This design was run with a modified .lib file in place of the original IHP SG13G2 PDK's. Gate delays, capacitances and power were changed (see the excerpt below), so these are not the results of the original IHP SG13G2. The PDK's .lef, .gds and wire RC files are unchanged.

## config.mk

```make
export PLATFORM = ihp-sg13g2
export DESIGN_NAME = qspi_flash_rd_ctrl_flat
export DESIGN_NICKNAME = d
export VERILOG_FILES = /design/src/rtl/qspi_flash_rd_ctrl_if.sv /design/src/rtl/qspi_flash_rd_ctrl.sv /design/src/flat_wrapper.sv
export SDC_FILE = /design/constraint.sdc
export NUM_CORES = 1
export LEC_CHECK = 0
export BUFFER_PORTS_ARGS = -buffer_cell sg13g2_buf_2
export CAP_MARGIN = 20
export CORE_MARGIN = 20
export CORE_UTILIZATION = 25
export DETAILED_ROUTE_END_ITERATION = 10
export LIB_FILES = /design/modified/sg13g2_stdcell_typ_1p20V_25C.lib
export SLEW_MARGIN = 30
export SYNTH_ARGS = -nofsm -noshare
export SYNTH_HDL_FRONTEND = slang
export SYNTH_SLANG_ARGS = --single-unit
```

## constraint.sdc

```tcl
create_clock -name HCLK -period 1.1 [get_ports HCLK]
set_input_delay 0.055 -clock HCLK [delete_from_list [all_inputs] [get_ports HCLK]]
set_output_delay 0.055 -clock HCLK [all_outputs]
set_load 0.03 [all_outputs]
```

## src/rtl/qspi_flash_rd_ctrl_if.sv

```systemverilog
// rtl/qspi_flash_rd_ctrl_if.sv - word-read request/response handshake between requester and QSPI read controller
//
// Signals:
//   rd_req   requester -> ctrl  read request, held until accepted
//   rd_addr  requester -> ctrl  byte address, [1:0] ignored
//   rd_ready ctrl -> requester  controller idle, request will be taken
//   rd_valid ctrl -> requester  one-cycle pulse, rd_data valid
//   rd_data  ctrl -> requester  little-endian read word
interface qspi_flash_rd_ctrl_if;
    logic        rd_req;
    logic [23:0] rd_addr;
    logic        rd_ready;
    logic        rd_valid;
    logic [31:0] rd_data;

    modport master (
        output rd_req,
        output rd_addr,
        input  rd_ready,
        input  rd_valid,
        input  rd_data
    );

    modport slave (
        input  rd_req,
        input  rd_addr,
        output rd_ready,
        output rd_valid,
        output rd_data
    );
endinterface

```

## src/rtl/qspi_flash_rd_ctrl.sv

```systemverilog
// rtl/qspi_flash_rd_ctrl.sv - 0xEB fast-read-quad-I/O sequencer returning one 32-bit word per request
//
// Ports:
//   HCLK, HRESETn   system clock, asynchronous active-low reset
//   rd              request/response handshake (slave side)
//   fdi[3:0]        flash SIO sampled
//   fdo[3:0]        flash SIO driven
//   fdoe            output enable for all SIO lines
//   fsclk           flash serial clock, HCLK/2 while a transaction runs
//   fcen            flash chip enable, active-low
module qspi_flash_rd_ctrl #(
    parameter int DUMMY   = 4,
    parameter int CS_HIGH = 2
) (
    input  logic                       HCLK,
    input  logic                       HRESETn,
    qspi_flash_rd_ctrl_if.slave        rd,
    input  logic [3:0]                 fdi,
    output logic [3:0]                 fdo,
    output logic                       fdoe,
    output logic                       fsclk,
    output logic                       fcen
);

    localparam logic [7:0] CMD_OP = 8'hEB;

    typedef enum logic [2:0] {
        S_IDLE, S_CMD, S_ADDR, S_MODE, S_DUMMY, S_DATA, S_DONE, S_GAP
    } state_t;

    state_t      state;
    logic [3:0]  cnt;        // SCK bit index within the current state
    logic        phase_h;    // 0: phase L (fsclk low), 1: phase H (fsclk high)
    logic [23:0] addr_q;
    logic [31:0] data_sr;
    logic [3:0]  gap_cnt;
    logic        rd_valid_q;
    logic [31:0] rd_data_q;

    logic [3:0]  last_cnt;
    logic        bit_last;
    state_t      nxt_state;
    logic [3:0]  nxt_cnt;
    logic [31:0] data_ins;

    assign rd.rd_ready = (state == S_IDLE);
    assign rd.rd_valid = rd_valid_q;
    assign rd.rd_data  = rd_data_q;

    // Pin values {fdoe, fdo} for the SCK bit (st, c); driven for the whole bit.
    function automatic logic [4:0] bit_drive(input state_t st, input logic [3:0] c,
                                             input logic [23:0] a);
        logic [4:0] d;
        d = 5'b0_0000;
        case (st)
            S_CMD:  d = {1'b1, 3'b111, CMD_OP[~c[2:0]]};
            S_ADDR: begin
                case (c)
                    4'd0:    d = {1'b1, a[23:20]};
                    4'd1:    d = {1'b1, a[19:16]};
                    4'd2:    d = {1'b1, a[15:12]};
                    4'd3:    d = {1'b1, a[11:8]};
                    4'd4:    d = {1'b1, a[7:4]};
                    default: d = {1'b1, a[3:0]};
                endcase
            end
            S_MODE:  d = 5'b1_0000;
            default: d = 5'b0_0000;
        endcase
        return d;
    endfunction

    always_comb begin
        case (state)
            S_CMD:   last_cnt = 4'd7;
            S_ADDR:  last_cnt = 4'd5;
            S_MODE:  last_cnt = 4'd1;
            S_DUMMY: last_cnt = 4'(DUMMY - 1);
            default: last_cnt = 4'd7;
        endcase
    end

    assign bit_last = (cnt == last_cnt);

    always_comb begin
        nxt_state = state;
        nxt_cnt   = cnt + 4'd1;
        if (bit_last) begin
            nxt_cnt = 4'd0;
            case (state)
                S_CMD:   nxt_state = S_ADDR;
                S_ADDR:  nxt_state = S_MODE;
                S_MODE:  nxt_state = S_DUMMY;
                S_DUMMY: nxt_state = S_DATA;
                default: nxt_state = S_DONE;
            endcase
        end
    end

    // Nibble k lands in byte k/2; even k is the high nibble.
    always_comb begin
        data_ins = data_sr;
        data_ins[{cnt[2:1], ~cnt[0], 2'b00} +: 4] = fdi;
    end

    always_ff @(posedge HCLK or negedge HRESETn) begin
        if (!HRESETn) begin
            state      <= S_IDLE;
            cnt        <= 4'd0;
            phase_h    <= 1'b0;
            addr_q     <= 24'h0;
            data_sr    <= 32'h0;
            gap_cnt    <= 4'd0;
            rd_valid_q <= 1'b0;
            rd_data_q  <= 32'h0;
            fdo        <= 4'h0;
            fdoe       <= 1'b0;
            fsclk      <= 1'b0;
            fcen       <= 1'b1;
        end else begin
            rd_valid_q <= 1'b0;
            case (state)
                S_IDLE: begin
                    if (rd.rd_req) begin
                        state         <= S_CMD;
                        cnt           <= 4'd0;
                        phase_h       <= 1'b0;
                        addr_q        <= rd.rd_addr & 24'hFF_FFFC;
                        fcen          <= 1'b0;
                        fsclk         <= 1'b0;
                        {fdoe, fdo}   <= bit_drive(S_CMD, 4'd0, addr_q);
                    end
                end
                S_CMD, S_ADDR, S_MODE, S_DUMMY, S_DATA: begin
                    if (!phase_h) begin
                        fsclk   <= 1'b1;
                        phase_h <= 1'b1;
                    end else begin
                        // End of phase H: fdi is sampled here, next bit starts in phase L.
                        fsclk       <= 1'b0;
                        phase_h     <= 1'b0;
                        state       <= nxt_state;
                        cnt         <= nxt_cnt;
                        {fdoe, fdo} <= bit_drive(nxt_state, nxt_cnt, addr_q);
                        if (state == S_DATA) begin
                            data_sr <= data_ins;
                        end
                        if (nxt_state == S_DONE) begin
                            fcen       <= 1'b1;
                            rd_valid_q <= 1'b1;
                            rd_data_q  <= data_ins;
                        end
                    end
                end
                S_DONE: begin
                    gap_cnt <= 4'(CS_HIGH - 1);
                    state   <= (CS_HIGH > 1) ? S_GAP : S_IDLE;
                end
                S_GAP: begin
                    if (gap_cnt <= 4'd1) begin
                        state <= S_IDLE;
                    end else begin
                        gap_cnt <= gap_cnt - 4'd1;
                    end
                end
                default: state <= S_IDLE;
            endcase
        end
    end

endmodule

```

## src/flat_wrapper.sv

```systemverilog
// flat-port wrapper written by rule: the top's interface ports become plain ports
module qspi_flash_rd_ctrl_flat 
#(
    parameter int DUMMY   = 4,
    parameter int CS_HIGH = 2
)
  (HCLK, HRESETn, fdi, fdo, fdoe, fsclk, fcen, rd_rd_req, rd_rd_addr, rd_rd_ready, rd_rd_valid, rd_rd_data);
  qspi_flash_rd_ctrl_if rd_i ();
  input  logic HCLK;
  input  logic HRESETn;
  input  logic [3:0] fdi;
  output logic [3:0] fdo;
  output logic fdoe;
  output logic fsclk;
  output logic fcen;
  input wire logic [$bits(rd_i.rd_req)-1:0] rd_rd_req;
  input wire logic [$bits(rd_i.rd_addr)-1:0] rd_rd_addr;
  output wire logic [$bits(rd_i.rd_ready)-1:0] rd_rd_ready;
  output wire logic [$bits(rd_i.rd_valid)-1:0] rd_rd_valid;
  output wire logic [$bits(rd_i.rd_data)-1:0] rd_rd_data;
  assign rd_i.rd_req = rd_rd_req;
  assign rd_i.rd_addr = rd_rd_addr;
  assign rd_rd_ready = rd_i.rd_ready;
  assign rd_rd_valid = rd_i.rd_valid;
  assign rd_rd_data = rd_i.rd_data;
  qspi_flash_rd_ctrl #(.DUMMY(DUMMY), .CS_HIGH(CS_HIGH)) u_core (.HCLK(HCLK), .HRESETn(HRESETn), .rd(rd_i), .fdi(fdi), .fdo(fdo), .fdoe(fdoe), .fsclk(fsclk), .fcen(fcen));
endmodule
```

## ihp-sg13g2_excerpts/config.mk

```make
# Excerpt of ihp-sg13g2/config.mk
# A value set with ?= is a default, which the design's own settings replace.
export DONT_USE_CELLS += \
sg13g2_lgcp_1 \
sg13g2_sighold \
sg13g2_slgcp_1 \
sg13g2_dfrbp_2
export CORE_MARGIN ?= 17.5
export PLACE_DENSITY ?= 0.65
export MIN_ROUTING_LAYER    ?= Metal2
export MAX_ROUTING_LAYER    ?= Metal5
```

## ihp-sg13g2_excerpts/tech.lef

```lef
# Excerpt of ihp-sg13g2/lef/sg13g2_tech.lef
LAYER Metal1
  TYPE ROUTING ;
  DIRECTION HORIZONTAL ;
  PITCH 0.42 ;
  WIDTH 0.16 ;
END Metal1
LAYER Metal2
  TYPE ROUTING ;
  DIRECTION VERTICAL ;
  PITCH 0.48 ;
  WIDTH 0.20 ;
END Metal2
LAYER Metal3
  TYPE ROUTING ;
  DIRECTION HORIZONTAL ;
  PITCH 0.42 ;
  WIDTH 0.20 ;
END Metal3
LAYER Metal4
  TYPE ROUTING ;
  DIRECTION VERTICAL ;
  PITCH 0.48 ;
  WIDTH 0.20 ;
END Metal4
LAYER Metal5
  TYPE ROUTING ;
  DIRECTION HORIZONTAL ;
  PITCH 0.42 ;
  WIDTH 0.20 ;
END Metal5
# Excerpt of ihp-sg13g2/lef/sg13g2_stdcell.lef
SITE CoreSite
  CLASS CORE ;
  SIZE 0.48 BY 3.78 ;
END CoreSite
```

## ihp-sg13g2_excerpts/setRC.tcl

```tcl
# Excerpt of ihp-sg13g2/setRC.tcl
# Resistance in kohm and capacitance in pF, per um of wire. Final timing uses extracted values instead.
set_layer_rc -layer Metal2 -resistance 2.53519E-03 -capacitance 1.69121E-04
set_layer_rc -layer Metal3 -resistance 1.54329E-03 -capacitance 1.82832E-04
set_layer_rc -layer Metal4 -resistance 6.31424E-04 -capacitance 1.66454E-04
set_layer_rc -layer Metal5 -resistance 6.84051E-04 -capacitance 8.57431E-05
set_wire_rc -signal -resistance 2.07259E-03 -capacitance 1.73072E-04
set_wire_rc -clock -resistance 2.48603E-03 -capacitance 1.44812E-04
```

## ihp-sg13g2_excerpts/modified/cells.lib

```liberty
/* modified .lib (not the original values) */
/* Excerpt of the modified library that the flow read. It holds, for a selection of cell families,
   the type with the most total area after synthesis of the first run. Some cells of the worst setup
   path after synthesis of the first run are included. Delay tables are given for some arcs of that
   path, cut to the rows and columns near its slews and loads. Where several tables fit an arc's
   edges, the slowest sets its delay; tables that set no delay on this path are left out. The other
   tables are samples, cut to their first index points. Everything else is left out. */
/* /design/modified/sg13g2_stdcell_typ_1p20V_25C.lib (modified) */
library (sg13g2_stdcell_typ_1p20V_25C) {
  delay_model : table_lookup;
  capacitive_load_unit (1,pf);
  leakage_power_unit : "1pW";
  time_unit : "1ns";
  voltage_unit : "1V";
  nom_voltage : 1.2;
  power_lut_template (POWER_7x7ds1) {
    variable_1 : input_transition_time;
    variable_2 : total_output_net_capacitance;
  }
  lu_table_template (TIMING_DELAY_7x7ds1) {
    variable_1 : input_net_transition;
    variable_2 : total_output_net_capacitance;
  }
  power_lut_template (passive_POWER_7x1ds1) {
    variable_1 : input_transition_time;
  }
  cell (sg13g2_a21oi_1) {
    area : 9.072;
    cell_leakage_power : 146.531;
    pin (Y) {
      direction : "output";
      function : "!((A1*A2)+B1)";
      max_capacitance : 0.3;
    }
    pin (A1) {
      direction : "input";
      capacitance : 0.00298378;
    }
    pin (A2) {
      direction : "input";
      capacitance : 0.003019;
    }
    pin (B1) {
      direction : "input";
      capacitance : 0.00284951;
    }
  }
  cell (sg13g2_a22oi_1) {
    area : 10.8486;
    pin (Y) {
      direction : "output";
      function : "!((A1*A2)+(B1*B2))";
      max_capacitance : 0.3;
      timing () {
        related_pin : "A2";
        timing_sense : negative_unate;
        timing_type : combinational;
        when : "(A1 * B1)";
        cell_rise (TIMING_DELAY_7x7ds1) {
          index_1 ("0.0186, 0.0966");
          index_2 ("0.001, 0.0234");
          values ( \
            "0.0521827, 0.163345", \
            "0.0777216, 0.192058" \
          );
        }
      }
    }
    pin (A1) {
      direction : "input";
      capacitance : 0.00307257;
    }
    pin (A2) {
      direction : "input";
      capacitance : 0.00306473;
    }
    pin (B1) {
      direction : "input";
      capacitance : 0.00300749;
    }
    pin (B2) {
      direction : "input";
      capacitance : 0.00298524;
    }
  }
  cell (sg13g2_and2_1) {
    area : 9.072;
    cell_leakage_power : 207.791;
    pin (X) {
      direction : "output";
      function : "(A*B)";
      max_capacitance : 0.3;
    }
    pin (A) {
      direction : "input";
      capacitance : 0.00312735;
    }
    pin (B) {
      direction : "input";
      capacitance : 0.00311943;
    }
  }
  cell (sg13g2_and4_1) {
    area : 14.5152;
    pin (X) {
      direction : "output";
      function : "(A*B*C*D)";
      max_capacitance : 0.3;
      timing () {
        related_pin : "A";
        timing_sense : positive_unate;
        timing_type : combinational;
        cell_fall (TIMING_DELAY_7x7ds1) {
          index_1 ("0.0186, 0.0966, 0.174");
          index_2 ("0.001, 0.0234, 0.039");
          values ( \
            "0.047659, 0.0904005, 0.116528", \
            "0.0744628, 0.118178, 0.144422", \
            "0.091515, 0.136644, 0.163051" \
          );
        }
      }
    }
    pin (A) {
      direction : "input";
      capacitance : 0.00291482;
    }
    pin (B) {
      direction : "input";
      capacitance : 0.00306982;
    }
    pin (C) {
      direction : "input";
      capacitance : 0.00306416;
    }
    pin (D) {
      direction : "input";
      capacitance : 0.00307395;
    }
  }
  cell (sg13g2_buf_16) {
    area : 45.36;
    cell_leakage_power : 1496.22;
    pin (X) {
      direction : "output";
      function : "A";
      max_capacitance : 4.8;
    }
    pin (A) {
      direction : "input";
      capacitance : 0.0230174;
    }
  }
  cell (sg13g2_buf_2) {
    area : 9.072;
    pin (X) {
      direction : "output";
      function : "A";
      max_capacitance : 0.6;
      timing () {
        related_pin : "A";
        timing_sense : positive_unate;
        timing_type : combinational;
        cell_rise (TIMING_DELAY_7x7ds1) {
          index_1 ("0.0186, 0.0966");
          index_2 ("0.001, 0.0468");
          values ( \
            "0.0426119, 0.0959135", \
            "0.0710664, 0.125189" \
          );
        }
      }
    }
    pin (A) {
      direction : "input";
      capacitance : 0.003536;
    }
  }
  cell (sg13g2_dfrbpq_1) {
    area : 48.9888;
    cell_leakage_power : 530.937;
    pin (Q) {
      direction : "output";
      function : "IQ";
      max_capacitance : 0.3;
      timing () {
        related_pin : "CLK";
        timing_sense : non_unate;
        timing_type : rising_edge;
        cell_fall (TIMING_DELAY_7x7ds1) {
          index_1 ("0.0186, 0.0966");
          index_2 ("0.001, 0.0234");
          values ( \
            "0.111085, 0.150565", \
            "0.138164, 0.177734" \
          );
        }
      }
    }
    pin (CLK) {
      direction : "input";
      capacitance : 0.0026312;
      internal_power () {
        rise_power (passive_POWER_7x1ds1) {
          index_1 ("0.0186, 0.0966, 0.174");
          values ( \
            "0.0107154, 0.0103407, 0.0103663" \
          );
        }
      }
    }
    pin (D) {
      direction : "input";
      capacitance : 0.00134864;
    }
    pin (RESET_B) {
      direction : "input";
      capacitance : 0.00483233;
    }
    ff (IQ,IQN) {
      clear : "RESET_B'";
      clocked_on : "CLK";
      next_state : "D";
    }
  }
  cell (sg13g2_inv_1) {
    area : 5.4432;
    cell_leakage_power : 95.1348;
    pin (Y) {
      direction : "output";
      function : "!(A)";
      max_capacitance : 0.3;
      timing () {
        related_pin : "A";
        timing_sense : negative_unate;
        timing_type : combinational;
        cell_rise (TIMING_DELAY_7x7ds1) {
          index_1 ("0.0186, 0.0966, 0.174");
          index_2 ("0.001, 0.0234, 0.039");
          values ( \
            "0.0230325, 0.0950845, 0.143513", \
            "0.0446134, 0.142664, 0.193023", \
            "0.0553944, 0.180354, 0.236585" \
          );
        }
      }
    }
    pin (A) {
      direction : "input";
      capacitance : 0.00301082;
    }
  }
  cell (sg13g2_mux2_1) {
    area : 18.144;
    cell_leakage_power : 189.681;
    pin (X) {
      direction : "output";
      function : "(!S*A0)+(S*A1)";
      max_capacitance : 0.3;
      timing () {
        related_pin : "A0";
        timing_sense : positive_unate;
        timing_type : combinational;
        cell_rise (TIMING_DELAY_7x7ds1) {
          index_1 ("0.0186, 0.0966, 0.174");
          index_2 ("0.001, 0.0234, 0.039");
          values ( \
            "0.074652, 0.141382, 0.183326", \
            "0.108209, 0.175254, 0.217289", \
            "0.131045, 0.198933, 0.241104" \
          );
        }
      }
      internal_power () {
        related_pin : "S";
        rise_power (POWER_7x7ds1) {
          index_1 ("0.0186, 0.0966, 0.174");
          index_2 ("0.001, 0.0234");
          values ( \
            "0.0104383, 0.010876", \
            "0.0103332, 0.0107487", \
            "0.0102974, 0.0106314" \
          );
        }
      }
    }
    pin (A0) {
      direction : "input";
      capacitance : 0.00286397;
    }
    pin (A1) {
      direction : "input";
      capacitance : 0.00297115;
    }
    pin (S) {
      direction : "input";
      capacitance : 0.00520182;
    }
  }
  cell (sg13g2_nand2_1) {
    area : 7.2576;
    cell_leakage_power : 67.4338;
    pin (Y) {
      direction : "output";
      function : "!(A*B)";
      max_capacitance : 0.3;
    }
    pin (A) {
      direction : "input";
      capacitance : 0.00271277;
    }
    pin (B) {
      direction : "input";
      capacitance : 0.00279943;
    }
  }
  cell (sg13g2_nand3b_1) {
    area : 12.7008;
    pin (Y) {
      direction : "output";
      function : "!(!A_N*B*C)";
      max_capacitance : 0.3;
      timing () {
        related_pin : "A_N";
        timing_sense : positive_unate;
        timing_type : combinational;
        cell_rise (TIMING_DELAY_7x7ds1) {
          index_1 ("0.3294, 0.6408");
          index_2 ("0.001, 0.0234");
          values ( \
            "0.131418, 0.19462", \
            "0.169892, 0.237765" \
          );
        }
      }
    }
    pin (A_N) {
      direction : "input";
      capacitance : 0.00208921;
    }
    pin (B) {
      direction : "input";
      capacitance : 0.0027947;
    }
    pin (C) {
      direction : "input";
      capacitance : 0.00281045;
    }
  }
  cell (sg13g2_nor2_2) {
    area : 10.8864;
    pin (Y) {
      direction : "output";
      function : "!(A+B)";
      max_capacitance : 0.3;
      timing () {
        related_pin : "A";
        timing_sense : negative_unate;
        timing_type : combinational;
        cell_fall (TIMING_DELAY_7x7ds1) {
          index_1 ("0.0186, 0.0966");
          index_2 ("0.001, 0.0234");
          values ( \
            "0.0198616, 0.0426862", \
            "0.0410675, 0.0772514" \
          );
        }
      }
    }
    pin (A) {
      direction : "input";
      capacitance : 0.00586135;
    }
    pin (B) {
      direction : "input";
      capacitance : 0.00566036;
    }
  }
  cell (sg13g2_nor2b_1) {
    area : 9.072;
    cell_leakage_power : 161.52;
    pin (Y) {
      direction : "output";
      function : "!(A+!B_N)";
      max_capacitance : 0.3;
    }
    pin (A) {
      direction : "input";
      capacitance : 0.00295271;
    }
    pin (B_N) {
      direction : "input";
      capacitance : 0.00228859;
    }
  }
  cell (sg13g2_o21ai_1) {
    area : 9.072;
    cell_leakage_power : 154.501;
    pin (Y) {
      direction : "output";
      function : "!((A1+A2)*B1)";
      max_capacitance : 0.3;
      timing () {
        related_pin : "A1";
        timing_sense : negative_unate;
        timing_type : combinational;
        cell_rise (TIMING_DELAY_7x7ds1) {
          index_1 ("0.0186, 0.0966");
          index_2 ("0.001, 0.0234");
          values ( \
            "0.0808782, 0.270589", \
            "0.115371, 0.309799" \
          );
        }
      }
      internal_power () {
        related_pin : "B1";
        rise_power (POWER_7x7ds1) {
          index_1 ("0.0186, 0.0966, 0.174");
          index_2 ("0.001, 0.0234, 0.039");
          values ( \
            "0.0019678, 0.00256453, 0.00255567", \
            "0.00178959, 0.00229028, 0.00233556", \
            "0.00196188, 0.0021222, 0.00228064" \
          );
        }
      }
    }
    pin (A1) {
      direction : "input";
      capacitance : 0.00337155;
    }
    pin (A2) {
      direction : "input";
      capacitance : 0.0033406;
    }
    pin (B1) {
      direction : "input";
      capacitance : 0.00320963;
    }
  }
  cell (sg13g2_or2_1) {
    area : 9.072;
    cell_leakage_power : 150.512;
    pin (X) {
      direction : "output";
      function : "(A+B)";
      max_capacitance : 0.3;
      timing () {
        related_pin : "A";
        timing_sense : positive_unate;
        timing_type : combinational;
        cell_rise (TIMING_DELAY_7x7ds1) {
          index_1 ("0.0186, 0.0966, 0.174");
          index_2 ("0.001, 0.0234, 0.039");
          values ( \
            "0.059185, 0.128458, 0.174063", \
            "0.0982069, 0.168029, 0.21369", \
            "0.123372, 0.194107, 0.239724" \
          );
        }
      }
    }
    pin (A) {
      direction : "input";
      capacitance : 0.00219719;
    }
    pin (B) {
      direction : "input";
      capacitance : 0.00204444;
    }
  }
  cell (sg13g2_xnor2_1) {
    area : 14.5152;
    cell_leakage_power : 142.18;
    pin (Y) {
      direction : "output";
      function : "!(A^B)";
      max_capacitance : 0.3;
      timing () {
        related_pin : "A";
        timing_sense : non_unate;
        timing_type : combinational;
        cell_rise (TIMING_DELAY_7x7ds1) {
          index_1 ("0.0186, 0.0966");
          index_2 ("0.001, 0.0234, 0.039");
          values ( \
            "0.0391652, 0.134219, 0.19897", \
            "0.0589952, 0.15738, 0.222393" \
          );
        }
      }
    }
    pin (A) {
      direction : "input";
      capacitance : 0.00601532;
    }
    pin (B) {
      direction : "input";
      capacitance : 0.00544449;
    }
  }
}
```

The following results are with the modified .lib, not the original.
* The excerpt's cells in the synthesized netlist of the first run *
instances and area
  cell type         count  area of all instances (µm²)
  dfrbpq_1          105    5143.8
  mux2_1            111    2014.0
  o21ai_1           24     217.7
  nand2_1           29     210.5
  a21oi_1           23     208.7
  buf_16            4      181.4
  nor2b_1           14     127.0
  a22oi_1           11     119.3
  or2_1             8      72.6
  inv_1             12     65.3
  nand3b_1          5      63.5
  and2_1            6      54.4
  buf_2             6      54.4
  and4_1            3      43.5
  nor2_2            3      32.7
  xnor2_1           1      14.5
  other types (17)  95     970.7
  total             460    9594.1

* Slew, load and delay along the worst setup path after synthesis of the first run *
No wires, ideal clock.

start of the path
  kind = reg2reg
  clock arrival at the launching flip-flop = 0.0000 ns

arcs
  cell type  timing arc  edge in and out  input transition (ns)  fanout  load capacitance (pF)  arc delay (ns)
  dfrbpq_1   CLK -> Q    rise -> fall     0.0000                 1       0.0114                 0.1229
  buf_8      A -> X      fall -> fall     0.0318                 7       0.0217                 0.0583
  nor3_1     B -> Y      fall -> rise     0.0184                 3       0.0342                 0.3068
  nand3b_1   A_N -> Y    rise -> rise     0.3816                 1       0.0036                 0.1453
  buf_2      A -> X      rise -> rise     0.0545                 6       0.0184                 0.0761
  and2_1     B -> X      rise -> rise     0.0380                 1       0.0036                 0.0649
  buf_2      A -> X      rise -> rise     0.0223                 7       0.0235                 0.0702
  nor2_2     A -> Y      rise -> fall     0.0447                 3       0.0090                 0.0367
  and4_1     A -> X      fall -> fall     0.0253                 1       0.0030                 0.0538
  a22oi_1    A2 -> Y     fall -> rise     0.0186                 1       0.0013                 0.0539

end of the path
  arrival = 0.9888 ns
  required time = 1.0098 ns
  setup slack = 0.0210 ns

The following results are with the modified .lib, not the original.
==> report_table.html, run 1 <==
<table>
<tr><th>Metric</th><th>Value</th></tr>
<tr><th colspan="2">Cells and area</th></tr>
<tr><td>Post-layout net count</td><td>656</td></tr>
<tr><td>Non-filler cells in the finished layout</td><td>between 600 and 700</td></tr>
<tr><td>Ant. Diodes</td><td>0</td></tr>
<tr><td>Relative area change from synthesis to final layout</td><td>24.7%</td></tr>
<tr><td>Post-route design area</td><td>12000 µm²</td></tr>
<tr><td>Fraction of final layout cells sized beyond drive strength 1</td><td>20.8%</td></tr>
<tr><td>Final-layout fill cell count</td><td>2404</td></tr>
<tr><th colspan="2">Placement</th></tr>
<tr><td>IO buf count</td><td>69</td></tr>
<tr><td>HPWL after detailed placement</td><td>13.4 mm</td></tr>
<tr><td>GP Congestion</td><td>between 0.5 and 0.6</td></tr>
<tr><td>Placement Cell Area</td><td>10400 µm²</td></tr>
<tr><td>Dpl cells</td><td>roughly 570</td></tr>
<tr><th colspan="2">Logic synthesis</th></tr>
<tr><td>Mux cell area share after synthesis</td><td>21.0%</td></tr>
<tr><td>Area fraction of the dominant cell type after synthesis</td><td>53.6%</td></tr>
<tr><td>Top post-synthesis cells by area</td><td>sg13g2_dfrbpq_1 54%, sg13g2_mux2_1 21%, sg13g2_o21ai_1 2.3%</td></tr>
<tr><td>Number of distinct library cells after synthesis</td><td>33</td></tr>
<tr><td>Area fraction in compound gates after synthesis</td><td>6.80%</td></tr>
<tr><td>Simple logic cell fraction of the synthesized area</td><td>12.1%</td></tr>
<tr><td>Xor-xnor portion of the synthesized cell area</td><td>less than 1%</td></tr>
<tr><td>Post-synthesis cell type with the largest combined area</td><td>sg13g2_dfrbpq_1</td></tr>
<tr><td>Share of the yosys chip area belonging to registers</td><td>53.6%</td></tr>
<tr><td>Synthesized instance count</td><td>between 400 and 500</td></tr>
<tr><td>Dominant combinational cell family by area after synthesis</td><td>multiplexers</td></tr>
<tr><td>Net Count, Synth</td><td>between 400 and 500</td></tr>
<tr><td>Area of the mapped netlist</td><td>9590 µm²</td></tr>
<tr><td>Number of warnings reported in the yosys synthesis log</td><td>1</td></tr>
<tr><td>Flop and latch count out of synthesis</td><td>105</td></tr>
<tr><td>Mean Syn Cell Area</td><td>20.9 µm²</td></tr>
<tr><th colspan="2">Route</th></tr>
<tr><td>DRC violations left</td><td>0</td></tr>
<tr><td>Via density per instance</td><td>5.86</td></tr>
<tr><td>Detail-routed net length per standard cell</td><td>27.9 µm</td></tr>
<tr><td>Post-route ant nets</td><td>0</td></tr>
<tr><td>Pre-Repair DR Iteration Count</td><td>4</td></tr>
<tr><td>Drt total wl</td><td>17.6 mm</td></tr>
<tr><td>Detailed-route via count</td><td>3694</td></tr>
<tr><td>Initial DRC Count</td><td>127</td></tr>
<tr><th colspan="2">STA</th></tr>
<tr><td>Highest clock rate</td><td>between 0.9 and 1 GHz</td></tr>
<tr><td>Count of final max-slew check failures</td><td>0</td></tr>
<tr><td>Max_slew headroom</td><td>roughly 90%</td></tr>
<tr><td>Number of max-fanout violations in the final report</td><td>1</td></tr>
<tr><td>Worst Slack Setup Final</td><td>-0.00912 ns</td></tr>
<tr><td>Setup violators final</td><td>5</td></tr>
<tr><td>Tmin final</td><td>between 1 and 1.5 ns</td></tr>
<tr><td>Worst Tran Pin Value</td><td>0.195 ns</td></tr>
<tr><td>Part of the cycle the worst path needs</td><td>101%</td></tr>
<tr><td>Unrepaired setup endpoints after global routing</td><td>true</td></tr>
<tr><td>Post-route clock skew</td><td>around 0.013 ns</td></tr>
<tr><td>Hold Vio Cnt, Final</td><td>0</td></tr>
<tr><th colspan="2">Clock network</th></tr>
<tr><td>Clock net sink count</td><td>105</td></tr>
<tr><td>Clock root buffer</td><td>sg13g2_buf_8</td></tr>
<tr><td>Clock tree buffer depth</td><td>2</td></tr>
<tr><td>Number of CTS-inserted buffers</td><td>17</td></tr>
<tr><td>TritonCTS clock tree</td><td>done</td></tr>
<tr><td>Clock latency at the later pin of the worst-skew pair</td><td>0.26 ns</td></tr>
<tr><td>Clock Pin Slew Worst Setup and Hold Paths</td><td>0.02 ns</td></tr>
<tr><td>H-tree level count</td><td>4</td></tr>
<tr><th colspan="2">Run</th></tr>
<tr><td>Count of max-cap constraint violations</td><td>0</td></tr>
<tr><th colspan="2">Pwr</th></tr>
<tr><td>Worst IR drop on VDD</td><td>19.8 mV</td></tr>
<tr><td>Static leakage</td><td>1.46 µW</td></tr>
<tr><td>P per Cell Area</td><td>710 nW/µm²</td></tr>
<tr><th colspan="2">Setup path</th></tr>
<tr><td>Type of element launching the critical path</td><td>flip-flop</td></tr>
<tr><td>Critical Path Sink Type</td><td>flip-flop</td></tr>
<tr><td>CP required</td><td>about 1.3 ns</td></tr>
<tr><td>Data arrival, critical path</td><td>1.27 ns</td></tr>
<tr><td>Biggest fanout along the worst timing path</td><td>8</td></tr>
<tr><td>Crit path kind</td><td>flip-flop to flip-flop</td></tr>
<tr><th colspan="2">Global route</th></tr>
<tr><td>Number of global-route vias before repair</td><td>4007</td></tr>
<tr><td>Largest net degree at the start of global routing</td><td>17</td></tr>
<tr><td>Total global-route track usage</td><td>under 10%</td></tr>
<tr><td>Remaining global-route overflow</td><td>0</td></tr>
<tr><td>Wire length of the first global-routing pass</td><td>about 26 mm</td></tr>
<tr><td>Initial antenna violation count</td><td>0</td></tr>
<tr><th colspan="2">Floorplanning</th></tr>
<tr><td>Die extent in y</td><td>236 µm</td></tr>
<tr><td>Die Outline Area</td><td>55700 µm²</td></tr>
<tr><td>Starting Density</td><td>25.5%</td></tr>
<tr><td>Count of inserted tapcells</td><td>0</td></tr>
<tr><td>Row count</td><td>51</td></tr>
<tr><td>Horizontal die dimension</td><td>236 µm</td></tr>
<tr><td>Io pins</td><td>72</td></tr>
<tr><td>Area of the core</td><td>37700 µm²</td></tr>
<tr><th colspan="2">Worst hold path</th></tr>
<tr><td>Worst hold path class</td><td>input port to flip-flop</td></tr>
<tr><th colspan="2">Run status</th></tr>
<tr><td>Outcome</td><td>finished, violations left</td></tr>
<tr><td>Violated checks</td><td>max-fanout violations, negative setup slack</td></tr>
</table>
## area by class of cell
cell class	instances	area, µm²	share of cell area, %
repair buffers	184	2070	17.3
clock buffers	17	749	6.27
clock inverters	7	38.1	0.319
multi-input cells	305	3890	32.5
inverters	12	65.3	0.546
flip-flops and latches	105	5150	43.0
## worst paths after layout
path,to,slack (ns),startpoint,depth (start not counted)
setup / recovery,u_core.rd.rd_data[16],-0.009,u_core.state[1],9
hold / removal,u_core.data_sr[12],0.03,fdi[0],2
setup reg to reg,u_core.rd.rd_data[16],-0.009,u_core.state[1],9
hold reg to reg,u_core.gap_cnt[3],0.21,u_core.gap_cnt[3],1
max in group asynchronous,u_core.addr_q[10],0.44,HRESETn,5
min in group asynchronous,u_core.rd.rd_data[13],0.30,HRESETn,2
## Yosys cell counts (all sizes together)
master and count:
and3 1, xor2 1, nand3b 5, nand2b 10, nor4 1, nor2 19
or3 3, nor2b 16, a221oi 3, dfrbpq 105, and4 3, a21oi 23
and2 6, xnor2 1, o21ai 24, nand3 13, mux2 111, inv 12
nand2 29, buf 38, nand4 3, nor3 9, a22oi 11, a21o 5
or2 8
## layout by cell type (no fill, tap or decap), drive strengths merged
master / count
nor2b: 16
and4: 3
and2: 6
nor2: 19
mux2: 111
nand4: 3
xnor2: 1
and3: 1
inv: 19
nand3b: 5
a21o: 5
nand2: 29
nor3: 9
a22oi: 11
o21ai: 24
dfrbpq: 105
nand2b: 10
nor4: 1
dlygate4sd3: 26
buf: 175
or2: 8
nand3: 13
or3: 3
a21oi: 23
xor2: 1
a221oi: 3
## repair_timing
item / CTS / global route
setup buffers: 3 / 9
hold buffers: 26 / 0
endpoints found under the setup margin: 14 / 60
pin swaps: 1 / 15
gates resized for setup: 5 / 26
endpoints found under the hold margin: 32 / 0
## layer usage
layer / track usage (%) / wire [µm] / vias to the layer above
Metal1: - / - / 2030
Metal3: 7.53 / 8630 / 24
Metal5: 0 / 9 / -
Metal2: 9.44 / 8840 / 1638
Metal4: 0 / 86 / 2
## cells by family after synthesis
logic type | count (synthesis)
compound gates | 66
xor+xnor | 2
buf+inv | 50
flops | 105
mux | 111
simple gates | 126
## state kept, by name, summed over array words and instances, names as in the netlist
register	flops
u_core.fsclk	1
u_core.gap_cnt	4
u_core.fcen	1
u_core.data_sr	32
u_core.rd.rd_data	32
u_core.rd.rd_valid	1
u_core.fdo	4
u_core.fdoe	1
u_core.state	3
u_core.addr_q	22
u_core.cnt	4
## per-stage QoR
| step | power, µW | TNS (ns) | hold slack, ns | utilization [%] | setup WS [ns] |
|---|---|---|---|---|---|
| floorplan | 5230 | 0 | 0.125 | - | 0.0210 |
| global placement | 5380 | -0.00128 | 0.202 | 27.5 | -0.00128 |
| detailed placement | 5380 | -0.250 | 0.206 | 27.5 | -0.0277 |
| CTS | 8560 | -0.000429 | 0.00498 | 30.9 | -0.000429 |
| global route | 8720 | -0.814 | 0.0189 | 31.8 | -0.0618 |
| finish | 8500 | -0.0278 | 0.0350 | 31.8 | -0.00912 |
## critical path, cell delays in order, from the launching register on
cell and delay, ns:
sg13g2_dfrbpq_2 0.13, sg13g2_nor2b_2 0.11, sg13g2_mux2_1 0.17, sg13g2_a221oi_1 0.16
sg13g2_buf_1 0.09, sg13g2_nand2b_2 0.05, sg13g2_buf_8 0.08, sg13g2_buf_16 0.06
sg13g2_buf_1 0.05, sg13g2_mux2_1 0.12
## power by group
part           internal (µW)  total [µW]  switching [µW]
Combinational            182         341             159
Sequential              5020        5060            41.0
Clock                   1880        3100            1220
Note: power is estimated with default switching activity, not from simulation.
==> run 2: changes to the inputs <==
--- a/config.mk
+++ b/config.mk
@@ -7,7 +7,7 @@
 export LEC_CHECK = 0
 export BUFFER_PORTS_ARGS = -buffer_cell sg13g2_buf_2
 export CAP_MARGIN = 20
-export CORE_MARGIN = 20
+export CORE_MARGIN = 22
 export CORE_UTILIZATION = 25
 export DETAILED_ROUTE_END_ITERATION = 10
 export LIB_FILES = /design/modified/sg13g2_stdcell_typ_1p20V_25C.lib
The following results are with the modified .lib, not the original.
==> run 2 against run 1 <==
  * The run ends with max-fanout violations unresolved
  * Non-clock buffer count is 4 lower
  * Clock skew hardly changed
  * Power is 0.19% higher
  * Cell area is 1.9% lower
  * Sequential share of layout area is 0.84 points higher
  * Critical endpoint is now u_core.rd.rd_data[20]
  * Largest power group unchanged
  * Highest routed layer is now Metal4
==> report_table.html, run 2 (synthesis gave the netlist of run 1 again) <==
<table>
<tr><th>Metric</th><th>Value</th></tr>
<tr><th colspan="2">Clock network</th></tr>
<tr><td>Clock Pin Slew Worst Setup and Hold Paths</td><td>0.02 ns (about the same)</td></tr>
<tr><td>Clock root buffer</td><td>sg13g2_buf_8</td></tr>
<tr><td>Clock tree buffer depth</td><td>2 (unchanged)</td></tr>
<tr><td>Clock net sink count</td><td>105 (unchanged)</td></tr>
<tr><td>H-tree level count</td><td>4 (unchanged)</td></tr>
<tr><td>Number of CTS-inserted buffers</td><td>17 (unchanged)</td></tr>
<tr><td>Clock latency at the later pin of the worst-skew pair</td><td>0.26 ns (about the same)</td></tr>
<tr><td>TritonCTS clock tree</td><td>done</td></tr>
<tr><th colspan="2">Setup path</th></tr>
<tr><td>Critical Path Sink Type</td><td>flip-flop</td></tr>
<tr><td>RR Startpoint</td><td>u_core.state[1]</td></tr>
<tr><td>Data arrival, critical path</td><td>1.24 ns (-0.03 ns)</td></tr>
<tr><td>Biggest fanout along the worst timing path</td><td>8 (unchanged)</td></tr>
<tr><td>Flop-to-flop setup slack</td><td>0.03 ns (+0.04 ns)</td></tr>
<tr><td>CP required</td><td>1.27 ns (about the same)</td></tr>
<tr><td>Crit path kind</td><td>flip-flop to flip-flop</td></tr>
<tr><td>Type of element launching the critical path</td><td>flip-flop</td></tr>
<tr><td>R2r worst-path depth</td><td>10 (+1)</td></tr>
<tr><td>Capture point of the worst reg-to-reg path</td><td>u_core.rd.rd_data[20]</td></tr>
<tr><td>Critical Path Start</td><td>u_core.state[1]</td></tr>
<tr><td>Endpoint of the most critical setup path</td><td>u_core.rd.rd_data[20]</td></tr>
<tr><th colspan="2">Global route</th></tr>
<tr><td>Wire length of the first global-routing pass</td><td>28.1 mm (+6.1%)</td></tr>
<tr><td>Initial antenna violation count</td><td>0 (unchanged)</td></tr>
<tr><td>Remaining global-route overflow</td><td>0 (unchanged)</td></tr>
<tr><td>Total global-route track usage</td><td>4.25% (+0.050 points)</td></tr>
<tr><td>Largest net degree at the start of global routing</td><td>17 (unchanged)</td></tr>
<tr><td>Number of global-route vias before repair</td><td>4168 (+4.0%)</td></tr>
<tr><th colspan="2">STA</th></tr>
<tr><td>Number of max-fanout violations in the final report</td><td>1 (unchanged)</td></tr>
<tr><td>Hold Vio Cnt, Final</td><td>0 (unchanged)</td></tr>
<tr><td>Unrepaired setup endpoints after global routing</td><td>true</td></tr>
<tr><td>Part of the cycle the worst path needs</td><td>97.4% (-3.4 points)</td></tr>
<tr><td>Max_slew headroom</td><td>91.9% (-0.26 points)</td></tr>
<tr><td>Count of final max-slew check failures</td><td>0 (unchanged)</td></tr>
<tr><td>Worst Slack Setup Final</td><td>0.0287 ns (+0.0378 ns)</td></tr>
<tr><td>Worst Tran Pin Value</td><td>0.202 ns (+0.00656 ns)</td></tr>
<tr><td>Tmin final</td><td>1.07 ns (-0.0378 ns)</td></tr>
<tr><td>Setup violators final</td><td>0 (-5)</td></tr>
<tr><td>Post-route clock skew</td><td>0.0128 ns (-0.000396 ns)</td></tr>
<tr><td>Highest clock rate</td><td>0.933 GHz (+3.5%)</td></tr>
<tr><th colspan="2">Pwr</th></tr>
<tr><td>Relative contribution of sequential cells to total power</td><td>59.4% (about the same)</td></tr>
<tr><td>Net switching component of the power</td><td>1430 µW (+1.1%)</td></tr>
<tr><td>Internal</td><td>7080 µW (about the same)</td></tr>
<tr><td>PnR Total Power</td><td>8510 µW (+0.19%)</td></tr>
<tr><td>Switching Share</td><td>16.8% (+0.14 points)</td></tr>
<tr><td>P per Cell Area</td><td>725 nW/µm² (+2.1%)</td></tr>
<tr><td>Static leakage</td><td>1.46 µW (+0.39%)</td></tr>
<tr><td>Clock power frac</td><td>36.5% (about the same)</td></tr>
<tr><td>Power share of the combinational group</td><td>4.1% (about the same)</td></tr>
<tr><td>Worst IR drop on VDD</td><td>10.1 mV (-49%)</td></tr>
<tr><th colspan="2">Route</th></tr>
<tr><td>Post-route ant nets</td><td>0 (unchanged)</td></tr>
<tr><td>Pre-Repair DR Iteration Count</td><td>4 (unchanged)</td></tr>
<tr><td>Drt total wl</td><td>18.0 mm (+2.2%)</td></tr>
<tr><td>Detail-routed net length per standard cell</td><td>28.7 µm (+2.9%)</td></tr>
<tr><td>DRC violations left</td><td>0 (unchanged)</td></tr>
<tr><td>Detailed-route via count</td><td>3820 (+3.4%)</td></tr>
<tr><td>Via density per instance</td><td>6.10 (+4.1%)</td></tr>
<tr><td>Initial DRC Count</td><td>125 (-1.6%)</td></tr>
<tr><th colspan="2">Floorplanning</th></tr>
<tr><td>Die extent in y</td><td>240 µm (+1.7%)</td></tr>
<tr><td>Die Outline Area</td><td>57600 µm² (+3.4%)</td></tr>
<tr><td>Starting Density</td><td>25.5% (unchanged)</td></tr>
<tr><td>Area of the core</td><td>37700 µm² (unchanged)</td></tr>
<tr><td>Row count</td><td>51 (unchanged)</td></tr>
<tr><td>Count of inserted tapcells</td><td>0 (unchanged)</td></tr>
<tr><td>Io pins</td><td>72 (unchanged)</td></tr>
<tr><td>Horizontal die dimension</td><td>240 µm (+1.7%)</td></tr>
<tr><th colspan="2">Cells and area</th></tr>
<tr><td>Most frequent cells in the layout</td><td>111 x sg13g2_mux2_1, 104 x sg13g2_dfrbpq_1, 77 x sg13g2_buf_2</td></tr>
<tr><td>Fraction of final layout cells sized beyond drive strength 1</td><td>20.1% (-0.67 points)</td></tr>
<tr><td>Relative area change from synthesis to final layout</td><td>22.3%</td></tr>
<tr><td>Most frequent standard cell in the layout excluding fill and tap cells</td><td>sg13g2_mux2_1</td></tr>
<tr><td>Post-route design area</td><td>11700 µm² (-1.9%)</td></tr>
<tr><td>Ant. Diodes</td><td>0 (unchanged)</td></tr>
<tr><td>Post-layout net count</td><td>652 (-0.61%)</td></tr>
<tr><td>Final-layout fill cell count</td><td>2419 (+0.62%)</td></tr>
<tr><th colspan="2">Placement</th></tr>
<tr><td>Worst slack after detailed placement</td><td>0.00130 ns (+0.0290 ns)</td></tr>
<tr><td>IO buf count</td><td>69 (unchanged)</td></tr>
<tr><td>GP Congestion</td><td>0.530 (+5.2%)</td></tr>
<tr><td>HPWL after detailed placement</td><td>13.6 mm (+1.4%)</td></tr>
<tr><td>Placement Cell Area</td><td>10400 µm² (+0.49%)</td></tr>
<tr><th colspan="2">Worst hold path</th></tr>
<tr><td>Worst hold path class</td><td>input port to flip-flop</td></tr>
<tr><th colspan="2">Run</th></tr>
<tr><td>Count of max-cap constraint violations</td><td>0 (unchanged)</td></tr>
<tr><th colspan="2">Run status</th></tr>
<tr><td>Outcome</td><td>finished, violations left</td></tr>
<tr><td>Violated checks</td><td>max-fanout violations</td></tr>
</table>
-- run 2: worst min-delay path by stage --
stage                            startpoint           endpoint  slack, ns  cells past startpoint
after global placement    u_core.gap_cnt[3]  u_core.gap_cnt[3]       0.20                      1
after CTS                         rd_rd_req    u_core.state[0]       0.03                      3
after floorplan                     HRESETn  u_core.addr_q[10]       0.12                      0
after detailed placement  u_core.gap_cnt[3]  u_core.gap_cnt[3]       0.21                      1
final                             rd_rd_req    u_core.state[0]       0.04                      3
after global routing              rd_rd_req    u_core.state[0]       0.05                      3
-- run 2: power groups by stage --
stage	combinational [µW]	clock (µW)	sequential, µW
floorplan	126	0	5100
global placement	291	0	5090
detailed placement	294	0	5090
CTS	348	3190	5060
global route	376	3310	5070
finish	345	3110	5060
-- run 2: cell type report --
class,count,area (µm²),share of cell area [%]
repair buffers,180,1840,15.7
multi-input cells,305,3890,33.2
flip-flops and latches,105,5150,43.9
clock inverters,7,38.1,0.325
inverters,12,67.1,0.572
clock buffers,17,749,6.39
-- run 2: worst max-delay path, stage by stage (launching register included) --
cell	delay, ns
sg13g2_dfrbpq_2	0.14
sg13g2_nor2b_2	0.12
sg13g2_mux2_1	0.17
sg13g2_a221oi_1	0.13
sg13g2_buf_2	0.10
sg13g2_nand2b_2	0.06
sg13g2_buf_8	0.08
sg13g2_buf_16	0.06
sg13g2_buf_2	0.06
sg13g2_nand2_1	0.04
sg13g2_o21ai_1	0.05
-- run 2: per-layer routing --
| metal | global-route usage [%] | wire length [µm] | vias to the layer above |
|---|---|---|---|
| Metal2 | 9.53 | 8790 | 1753 |
| Metal1 | - | - | 2022 |
| Metal5 | 0 | 0 | - |
| Metal3 | 7.62 | 8930 | 45 |
| Metal4 | 0.0227 | 236 | 0 |
-- run 2: timing repair --
| action | in CTS | in global routing |
|---|---|---|
| endpoints found under the hold margin | 31 | 0 |
| setup endpoints to repair | 0 | 35 |
| gates resized for setup | 0 | 19 |
| setup buffers | 0 | 1 |
| hold buffers | 27 | 0 |
-- run 2: per-stage QoR --
step / TNS, ns / hold slack [ns] / utilization [%] / cells
2_1_floorplan: 0 / 0.125 / - / 460
3_3_place_gp: 0 / 0.203 / 27.7 / 574
3_5_place_dp: 0 / 0.209 / 27.7 / 574
4_1_cts: 0 / 0.0341 / 30.9 / 625
5_1_grt: -0.0296 / 0.0466 / 31.2 / 626
6_report: 0 / 0.0413 / 31.2 / 626
